File: src/rtl/tape_ctrl_pkg.sv
// Shared types for the tape controller: symbols, FSM states, fault codes, rule layout.
// The PAUSE state exists only when TAPE_CTRL_SINGLE_STEP_EN is defined.
package tape_ctrl_pkg;

    localparam logic [1:0] SYM_ZERO  = 2'b00;
    localparam logic [1:0] SYM_ONE   = 2'b01;
    localparam logic [1:0] SYM_BLANK = 2'b10;

    localparam int unsigned RULE_W    = 6;
    localparam int unsigned NUM_RULES = 12;

    typedef enum logic [2:0] {
        S_IDLE,
        S_RD,
        S_EVAL,
        S_WR,
        S_HALT
`ifdef TAPE_CTRL_SINGLE_STEP_EN
        , S_PAUSE
`endif
    } ctrl_state_e;

    typedef enum logic [1:0] {
        FAULT_NONE    = 2'b00,
        FAULT_EDGE    = 2'b01,
        FAULT_TIMEOUT = 2'b10
    } fault_e;

    // Field order matches the packed 6-bit rule word {halt, next_state, write_sym, move_right}.
    typedef struct packed {
        logic       halt;
        logic [1:0] next_state;
        logic [1:0] write_sym;
        logic       move_right;
    } rule_t;

endpackage

File: src/rtl/tape_rule_lookup.sv
// Combinational rule selector: picks rule[state*3 + sym_idx] from the flat rule table.
module tape_rule_lookup
    import tape_ctrl_pkg::*;
#(
    parameter int unsigned STATE_W = 2
) (
    input  logic [STATE_W-1:0]            state,
    input  logic [1:0]                    sym,
    input  logic [NUM_RULES*RULE_W-1:0]   rule_table,
    output rule_t                         rule
);

    rule_t      rules [NUM_RULES];
    logic [1:0] sym_idx;
    logic [3:0] idx;

    always_comb begin
        for (int unsigned i = 0; i < NUM_RULES; i++) begin
            rules[i] = rule_t'(rule_table[i*RULE_W +: RULE_W]);
        end
        // Any symbol with the high bit set reads as blank.
        sym_idx = sym[1] ? 2'd2 : {1'b0, sym[0]};
        idx     = 4'(state) * 4'd3 + 4'(sym_idx);
        rule    = rules[idx];
    end

endmodule

File: src/rtl/tape_controller.sv
// Turing-machine sequencer driving an 8-cell tape: RD -> EVAL -> WR per step.
// Optional single-step mode (PAUSE state, step_req port) under TAPE_CTRL_SINGLE_STEP_EN.
module tape_controller
    import tape_ctrl_pkg::*;
#(
    parameter int unsigned HEAD_W    = 3,
    parameter int unsigned STATE_W   = 2,
    parameter int unsigned STEP_W    = 16,
    parameter int unsigned MAX_STEPS = 1000
) (
    input  logic                        clk,
    input  logic                        reset,
    input  logic                        start,
`ifdef TAPE_CTRL_SINGLE_STEP_EN
    input  logic                        step_req,
`endif
    input  logic [HEAD_W-1:0]           head_init,
    input  logic [NUM_RULES*RULE_W-1:0] rule_table,
    output logic                        tape_mode,
    output logic [HEAD_W-1:0]           tape_head,
    output logic [1:0]                  tape_in,
    input  logic [1:0]                  tape_out,
    output logic                        busy,
    output logic                        done,
    output logic [1:0]                  fault,
    output logic [STATE_W-1:0]          tm_state,
    output logic [STEP_W-1:0]           steps
);

    ctrl_state_e state;
    rule_t       rule_d;
    rule_t       rule_q;
    logic        at_edge;
    logic        last_step;

    tape_rule_lookup #(.STATE_W(STATE_W)) u_lookup (
        .state      (tm_state),
        .sym        (tape_out),
        .rule_table (rule_table),
        .rule       (rule_d)
    );

    assign at_edge   = rule_q.move_right ? (tape_head == '1) : (tape_head == '0);
    assign last_step = (steps == STEP_W'(MAX_STEPS - 1));

    always_ff @(posedge clk or posedge reset) begin
        if (reset) begin
            state     <= S_IDLE;
            rule_q    <= '0;
            tape_mode <= 1'b0;
            tape_head <= '0;
            tape_in   <= SYM_BLANK;
            busy      <= 1'b0;
            done      <= 1'b0;
            fault     <= FAULT_NONE;
            tm_state  <= '0;
            steps     <= '0;
        end else begin
            case (state)
                S_IDLE, S_HALT: begin
                    if (start) begin
                        tape_head <= head_init;
                        tm_state  <= '0;
                        steps     <= '0;
                        done      <= 1'b0;
                        fault     <= FAULT_NONE;
                        busy      <= 1'b1;
                        state     <= S_RD;
                    end
                end
                S_RD: state <= S_EVAL;
                S_EVAL: begin
                    rule_q    <= rule_d;
                    tape_in   <= rule_d.write_sym;
                    tape_mode <= 1'b1;
                    state     <= S_WR;
                end
                S_WR: begin
                    tape_mode <= 1'b0;
                    steps     <= steps + 1'b1;
                    tm_state  <= STATE_W'(rule_q.next_state);
                    // Priority: halt, then edge fault, then timeout (which still moves the head).
                    if (rule_q.halt) begin
                        done  <= 1'b1;
                        busy  <= 1'b0;
                        state <= S_HALT;
                    end else if (at_edge) begin
                        fault <= FAULT_EDGE;
                        done  <= 1'b1;
                        busy  <= 1'b0;
                        state <= S_HALT;
                    end else begin
                        tape_head <= rule_q.move_right ? tape_head + 1'b1 : tape_head - 1'b1;
                        if (last_step) begin
                            fault <= FAULT_TIMEOUT;
                            done  <= 1'b1;
                            busy  <= 1'b0;
                            state <= S_HALT;
                        end else begin
`ifdef TAPE_CTRL_SINGLE_STEP_EN
                            state <= S_PAUSE;
`else
                            state <= S_RD;
`endif
                        end
                    end
                end
`ifdef TAPE_CTRL_SINGLE_STEP_EN
                S_PAUSE: begin
                    if (step_req) begin
                        state <= S_RD;
                    end
                end
`endif
                default: state <= S_IDLE;
            endcase
        end
    end

endmodule

File: config.mk
export PLATFORM = asap7
export DESIGN_NAME = tape_controller
export DESIGN_NICKNAME = d
export VERILOG_FILES = /design/src/rtl/tape_ctrl_pkg.sv /design/src/rtl/tape_rule_lookup.sv /design/src/rtl/tape_controller.sv
export SDC_FILE = /design/constraint.sdc
export NUM_CORES = 1
export LEC_CHECK = 0
export BUFFER_PORTS_ARGS = -buffer_cell BUFx2_ASAP7_75t_R
export CAP_MARGIN = 0
export CORE_MARGIN = 2.5
export CORE_UTILIZATION = 53
export CORNER = BC
export CTS_CLUSTER_SIZE = 20
export DETAILED_ROUTE_END_ITERATION = 8
export PLACE_DENSITY = 0.89
export SLEW_MARGIN = 20
export SYNTH_ARGS = -nofsm -noshare
export SYNTH_HDL_FRONTEND = slang
export SYNTH_SLANG_ARGS = --single-unit
File: constraint.sdc
# times in ps, capacitances in fF
create_clock -name clk -period 275 [get_ports clk]
set_clock_uncertainty 10 [all_clocks]
set_input_delay 13.75 -clock clk [delete_from_list [all_inputs] [get_ports clk]]
set_output_delay 13.75 -clock clk [all_outputs]
set_load 2 [all_outputs]
==> results of run 1 <==
routing by layer:
layer | track usage, % | vias to the layer above | share of wire [%]
M7 | 0 | - | 0
M6 | 0 | 0 | 0
M5 | 4.97 | 0 | 10
M4 | 3.26 | 75 | 14
M3 | 14.1 | 320 | 46
M2 | 14.4 | 2101 | 29
M1 | - | 1571 | -
flip-flops by register name, indices dropped and copies added (netlist names):
name,flops
state,3
done,1
steps,16
tm_state,2
rule_q,4
tape_head,3
busy,1
tape_in,2
tape_mode,1
fault,2
path summary, 6_finish.rpt:
check	startpoint	end	slack, ps
max in group asynchronous	reset	steps[3]	186
worst min register to register	busy	busy	29
worst max-delay path	steps[5]	steps[15]	28
worst max register to register	steps[5]	steps[15]	28
worst min-delay path	reset	steps[6]	0.5
min in group clk	rule_table[56]	tape_in[1]	1
area by class of cell:
type | count | area (µm²)
well taps | 64 | 1.87
clock inverters | 3 | 0.277
tie cells | 35 | 1.53
repair buffers | 125 | 9.24
multi-input cells | 265 | 26.5
fillers | 440 | 22.6
inverters | 41 | 1.81
flip-flops and latches | 35 | 13.3
clock buffers | 5 | 0.365
cell usage in the layout (no fill, tap or decap), types with 8 or more instances in the layout:
cell and count:
AO21x1 45, AND4x1 8, OA211x2 11, BUFx3 9, NAND2x1 14, INVx1 40, OR3x1 15, OR4x1 12
TIEHIx1 35, OA22x2 8, AO32x1 9, AND2x2 24, NOR2x1 14, BUFx2 121, DFFASRHQNx1 35, OA21x2 22
AND3x1 40, AO221x1 8, OR2x2 9
where the power goes:
group / internal (mW) / total [mW] / leakage, nW / switching (mW)
sequential: 0.236 / 0.306 / 3.78 / 0.0696
combinational: 0.372 / 0.743 / 26.0 / 0.371
clock: 0.0327 / 0.107 / 0.429 / 0.0743
total: 0.641 / 1.16 / 30.3 / 0.515
logic make-up after synthesis:
kind of cell    count (synthesis)
flops                          35
buf+inv                        63
simple gates                  143
fa+ha+maj                       1
xor+xnor                        3
other cells                     1
compound gates                118
worst register-to-register path, stage by stage, from the launching register on:
cell and delay [ps]:
DFFASRHQNx1 59, OR4x1 35, OR5x2 50, OR3x1 26
OR2x2 21, OA211x2 24, AO21x2 19
stage by stage:
| step | power [mW] | hold WS, ps |
|---|---|---|
| after floorplan | 0.917 | 10.6 |
| after global placement | 1.03 | 28.2 |
| final | 1.16 | 0.463 |
| after CTS | 1.15 | 0.707 |
| after global routing | 1.20 | 0.269 |
| after detailed placement | 1.05 | 28.9 |
timing repair:
item | in CTS | in global routing
hold buffers | 8 | 1
gates resized for setup | 0 | 0
hold endpoints to repair | 24 | 1
==> run summary, run 1 <==
Run status: finished, final reports clean
Clk Latency, worst-skew pair: 40 ps
Number of setup violations in the final report: 0
Critical-path maximum fanout: 6
Final worst path period share: 89.7%
Max Fclk: 4060 MHz
Worst Reg-to-Reg Cells: 6
Vias per inst: 7.10
Main combinational cell family by area after synthesis: simple AND/OR/NAND/NOR gates
RSZ-0062 raised after global routing: no
Top cell type's share of synthesized area: 30.7%
Routed M2 length: 367 µm
Final core occ: 70.8%
Residual DRC count: 0
Syn_area_per_cell: 0.119 µm²
Core footprint: 77.4 µm²
Most common cell in the netlist: AO21x1
Share of layout cells above drive strength 1: 42.0%
Post-synthesis adder-cell area fraction: 0.472%
Placed Instances: 556
Critical path type: reg2reg
Global-route wire length before repair: 1920 µm
Peak supply drop: 7.94 mV
Clock buffer depth: 2
Max-Cap Viols: 0
Setup TNS: 0 ps
Tmin final: 247 ps
HP Class: in2async
Initial DRC Count: 117
Dominant cells by area after synthesis: DFFASRHQNx1, AO21x1, AND3x1
Worst setup slack after placement: 35.0 ps
Worst path slowest cell: DFFASRHQNx1
Die W: 14.0 µm
Setup Fix Bufs, Post-CTS: 0
H-tree depth: 2
Crit-path leading delay family: simple AND/OR/NAND/NOR gates
Endpoint type of the worst setup path: flip-flop
Port Buffer Count: 107
Seq/Total Area, Yosys: 30.7%
Post-DP HPWL: 1050 µm
Vias in the first global route: 3902
Area after DPL: 53.5 µm²
Wire per inst: 2.18 µm
Slew at the pin closest to its max-slew limit: 130 ps
Pwr dens: 21100 nW/µm²
Critical path depth: 6
Congestion Overflow GR: 0
Final cell count without fillers: 573
Crit path buf inv count: 0
Clock Tree Root: BUFx2
TritonRoute pass-1 iters: 4
Crit-path cells: OR4x1 -> OR5x2 -> OR3x1 -> OR2x2 -> OA211x2 -> AO21x2
Row count: 32
Total Routing Usage GR: 7.46%
Seq cells post-synth: 35
Sink Count: 35
Prevailing post-synth register cell: DFFASRHQNx1
Post-synth top cells: AO21x1, AND3x1, INVx1, DFFASRHQNx1, AND2x2
Number of I/O pins: 108
Initial Util: 55.8%
XOR/XNOR share of the synthesized area: 1.11%
Fin nets: 589
Area growth syn-to-layout: 26.9%
Synth area leader: DFFASRHQNx1
Gpl congestion: 0.610
Post-Synthesis Cell Area: 43.2 µm²
CTS tree: built
N_diodes: 0
Slew Viols, Final: 0
Synthesized instance count: 364
Fin. Hold Viols: 0
Data arrival, critical path: 274 ps
DRT antenna net count: 0
Data required time of the worst path: 302 ps
Die area: 197 µm²
CP Launch Type: flip-flop
Relative slew slack: 59.3%
Routed WL: 1250 µm
Final instance area: 54.8 µm²
DR WL M3: 573 µm
Synth unique cells: 31
Ys async rst share: 100%
WL M4: 181 µm
Synth warnings: 1
Compound-Gate Fraction of Synth Area: 29.5%
Largest net degree at the start of global routing: 30
CP max stage delay: 59 ps
Leakage Power: 30.3 nW
Clock Pin Slew Worst Setup and Hold Paths: 29 ps
Post-route setup slack: 28.4 ps
CTS buffer count: 5
Via count: 4067
Die Ht: 14.0 µm
Simple-gate share of the synthesized area: 30.2%
(Power assumes the default switching activity.)
==> run 2, diff against run 1 <==
==> constraint.sdc (replaced) <==
# times in ps, capacitances in fF
create_clock -name clk -period 275 [get_ports clk]
set_clock_uncertainty 10 [all_clocks]
set_input_delay 55 -clock clk [delete_from_list [all_inputs] [get_ports clk]]
set_output_delay 55 -clock clk [all_outputs]
set_load 2 [all_outputs]
==> run summary, run 2 (synthesis gave the netlist of run 1 again) <==
Run status: finished, final reports clean
Worst setup slack after placement: 26.7 ps
Final worst path period share: 89.9%
Post-CTS Resized: 0
Routed M2 length: 358 µm
Wire per inst: 2.19 µm
WL M4: 186 µm
Initial DRC Count: 182
Critical-path maximum fanout: 6
Reg2reg setup slack: 28 ps
Layout fillers: 410
Cts hold-fix bufs: 0
CP max stage delay: 60 ps
H-tree depth: 2
Data required time of the worst path: 303 ps
Clock Pin Slew Worst Setup and Hold Paths: 29 ps
Largest net degree at the start of global routing: 24
Hold slack: 21.4 ps
Setup TNS: 0 ps
Data arrival, critical path: 275 ps
Final cell count without fillers: 566
Port Buffer Count: 107
Max reg flops: 16
CTS tree: built
Via count: 4073
DR WL M3: 567 µm
HP Class: in2async
Routed WL: 1240 µm
Max Fclk: 4040 MHz
Post-route setup slack: 27.7 ps
Slew at the pin closest to its max-slew limit: 100 ps
Gpl congestion: 0.595
Die W: 14.0 µm
Most common cell after layout, fill and taps aside: BUFx2
Die Ht: 14.0 µm
Setup Fix Bufs, Post-CTS: 0
Core footprint: 77.4 µm²
Initial Util: 55.8%
Share of layout cells above drive strength 1: 41.2%
Final core occ: 70.2%
Fin. Hold Viols: 0
Number of I/O pins: 108
Clock buffer depth: 2
Post-DP HPWL: 1050 µm
Die area: 197 µm²
Placed Instances: 558
Leakage Power: 30.0 nW
Peak supply drop: 7.31 mV
Most frequent cells in the layout: BUFx2, AO21x1, INVx1, AND3x1
Sink Count: 35
Row count: 32
N_diodes: 0
Largest Register: steps
Number of setup violations in the final report: 0
RSZ-0062 raised after global routing: no
Critical path type: reg2reg
DRT antenna net count: 0
Worst path slowest cell: DFFASRHQNx1
Residual DRC count: 0
Pwr dens: 21300 nW/µm²
Max-Cap Viols: 0
Total Routing Usage GR: 7.41%
Top Registers: steps: 16 flops, rule_q: 4 flops
Slew Viols, Final: 0
Clk Latency, worst-skew pair: 40 ps
Fin nets: 582
Area growth syn-to-layout: 25.8%
Congestion Overflow GR: 0
TritonRoute pass-1 iters: 4
CTS buffer count: 5
Global-route wire length before repair: 1900 µm
Vias in the first global route: 3791
Crit-path cells: OR4x1 -> OR5x2 -> OR3x1 -> OR2x2 -> OA211x2 -> AO21x2
Relative slew slack: 68.7%
Clock Tree Root: BUFx2
Vias per inst: 7.20
Endpoint type of the worst setup path: flip-flop
Tmin final: 247 ps
CP Launch Type: flip-flop
run 2: power breakdown:
group / switching, mW / total, mW / internal (mW) / leakage (nW)
logic: 0.371 / 0.745 / 0.374 / 25.8
clock network: 0.0757 / 0.108 / 0.0328 / 0.429
registers: 0.0696 / 0.305 / 0.236 / 3.78
total: 0.516 / 1.16 / 0.643 / 30.0
run 2: area by class of cell:
class	count	area, µm²	area share (%)
Multi-Input combinational cell	265	26.5	48.7
Sequential cell	35	13.3	24.4
Timing Repair Buffer	118	8.76	16.1
Tap cell	64	1.87	3.43
Inverter	41	1.81	3.33
Tie cell	35	1.53	2.82
Clock buffer	5	0.365	0.671
Clock inverter	3	0.277	0.510
run 2: per-stage QoR:
stage | total power, mW | area (µm²)
global route | 1.20 | 54.4
floorplan | 0.917 | 44.7
finish | 1.16 | 54.4
detailed placement | 1.05 | 53.7
CTS | 1.15 | 54.4
global placement | 1.04 | 53.7
run 2: worst max-delay path, delay by kind of cell (launching register included):
family             cells  cell delay [ps]
DFF                    1               60
and+or+nand+nor        4              132
AOI/OAI and AO/OA      2               42
run 2: final timing paths:
kind | end | startpoint | cells past startpoint
max | steps[15] | steps[5] | 6
min | tm_state[1] | reset | 2
max reg2reg | steps[15] | steps[5] | 6
min reg2reg | busy | busy | 1
max in group asynchronous | state[0] | reset | 3
min in group clk | tape_head[0] | head_init[0] | 3
run 2: per-layer routing:
| layer | track usage, % | up-vias | share of wire [%] |
|---|---|---|---|
| M7 | 0 | - | 0 |
| M1 | - | 1557 | - |
| M5 | 4.68 | 0 | 10 |
| M6 | 0 | 0 | 0 |
| M2 | 13.6 | 2113 | 29 |
| M4 | 4.01 | 81 | 15 |
| M3 | 14.2 | 322 | 46 |
==> run 3, diff against run 2 <==
--- a/config.mk
+++ b/config.mk
@@ -13,6 +13,7 @@
 export CTS_CLUSTER_SIZE = 20
 export DETAILED_ROUTE_END_ITERATION = 8
 export PLACE_DENSITY = 0.89
+export REMOVE_ABC_BUFFERS = 1
 export SLEW_MARGIN = 20
 export SYNTH_ARGS = -nofsm -noshare
 export SYNTH_HDL_FRONTEND = slang
==> run summary, run 3 (synthesis gave the netlist of run 1 again) <==
Run status: finished, final reports clean
Setup TNS: 0 ps
Crit-path cells: INVx1 -> BUFx3 -> BUFx2
Most frequent cells in the layout: BUFx2, AO21x1, INVx1, AND3x1
Clock buffer depth: 2
Data arrival, critical path: 179 ps
Max-Cap Viols: 0
Final instance area: 54.5 µm²
FF-to-FF Start: steps[5]
DR WL M3: 523 µm
Gpl congestion: 0.573
CP max stage delay: 68 ps
Final worst path period share: 88.6%
Fin. Hold Viols: 0
WL M4: 223 µm
Vias per inst: 7.26
Data required time of the worst path: 210 ps
H-tree depth: 2
Tmin final: 244 ps
Via count: 4110
Total power: 1.16 mW
Most common cell after layout, fill and taps aside: BUFx2
Row count: 32
HP Class: in2async
Area after DPL: 53.7 µm²
Endpoint type of the worst setup path: primary output
Cts hold-fix bufs: 0
Wire per inst: 2.16 µm
Clock Pin Slew Worst Setup and Hold Paths: 22 ps
Vias in the first global route: 3836
Global-route wire length before repair: 1840 µm
Share of layout cells above drive strength 1: 41.2%
Worst setup slack after placement: 36.9 ps
CP Launch Type: flip-flop
Worst Reg-to-Reg Cells: 6
Initial DRC Count: 103
Area growth syn-to-layout: 26.1%
Critical path type: reg2out
Clock Tree Root: BUFx2
Routed M2 length: 361 µm
Largest net degree at the start of global routing: 30
Largest Register: steps
Total Routing Usage GR: 7.15%
Reg2reg setup slack: 32 ps
Post-DP HPWL: 1030 µm
Worst path slowest cell: DFFASRHQNx1
Residual DRC count: 0
Sink Count: 35
Number of I/O pins: 108
Post-CTS Resized: 0
Leakage Power: 30.1 nW
Initial Util: 55.8%
Critical-path maximum fanout: 23
Fin nets: 582
Slew Viols, Final: 0
Post-route setup slack: 31.3 ps
Congestion Overflow GR: 0
Peak supply drop: 6.22 mV
CTS buffer count: 5
Top Registers: steps: 16 flops, rule_q: 4 flops
Slew at the pin closest to its max-slew limit: 79.8 ps
Setup Fix Bufs, Post-CTS: 0
Max reg flops: 16
Number of setup violations in the final report: 0
Die area: 197 µm²
CTS tree: built
Die Ht: 14.0 µm
DRT antenna net count: 0
Clk Latency, worst-skew pair: 38 ps
Port Buffer Count: 107
FF-to-FF End: steps[15]
N_diodes: 0
Pwr dens: 21300 nW/µm²
Hold slack: 13.2 ps
RSZ-0062 raised after global routing: no
Die W: 14.0 µm
Max Fclk: 4100 MHz
TritonRoute pass-1 iters: 4
Routed WL: 1220 µm
Relative slew slack: 75.1%
Core footprint: 77.4 µm²
run 3: cell count changes in the layout (fill, tap and decap cells not counted), sizes merged:
cell	change
BUF	+3
INV	-3
run 3: worst max-delay path: cells and delay by family (launching register included):
kind,cells,cell delay (ps)
buffers and inverters,3,69
flip-flops,1,68
run 3: per-layer routing:
| layer | share of wire (%) | vias to the layer above | track usage, % |
|---|---|---|---|
| M1 | - | 1557 | - |
| M2 | 30 | 2056 | 13.6 |
| M3 | 43 | 411 | 13.1 |
| M4 | 18 | 84 | 4.74 |
| M5 | 9.1 | 2 | 3.90 |
| M6 | 0 | 0 | 0 |
| M7 | 0 | - | 0 |
run 3: metrics by stage:
stage	util, %	cells
after floorplan	-	376
after global placement	69.4	558
after detailed placement	69.4	558
after CTS	70.4	566
after global routing	70.4	566
final	70.4	566
run 3: worst max-delay path by stage:
stage	startpoint	end	slack (ps)	cells after the start
after global placement	steps[5]	steps[15]	39	6
after CTS	steps[5]	steps[15]	33	6
after floorplan	tm_state[0]	tape_in[0]	-77	6
after detailed placement	steps[5]	steps[15]	37	6
after global routing	tm_state[0]	tm_state[0]	26	3
final	tm_state[0]	tm_state[0]	31	3
run 3: area by class of cell:
| type | count | area [µm²] |
|---|---|---|
| multi-input combinational | 265 | 26.5 |
| tap | 64 | 1.87 |
| sequential | 35 | 13.3 |
| fill | 412 | 22.9 |
| clock buffer | 8 | 0.787 |
| tie | 35 | 1.53 |
| timing repair buffer | 118 | 8.76 |
| inverter | 41 | 1.81 |
run 3: where the power goes:
part / internal, mW / leakage (nW) / switching (mW)
registers: 0.236 / 3.78 / 0.0758
logic: 0.371 / 25.7 / 0.358
clock network: 0.0616 / 0.565 / 0.0614
total: 0.668 / 30.1 / 0.495
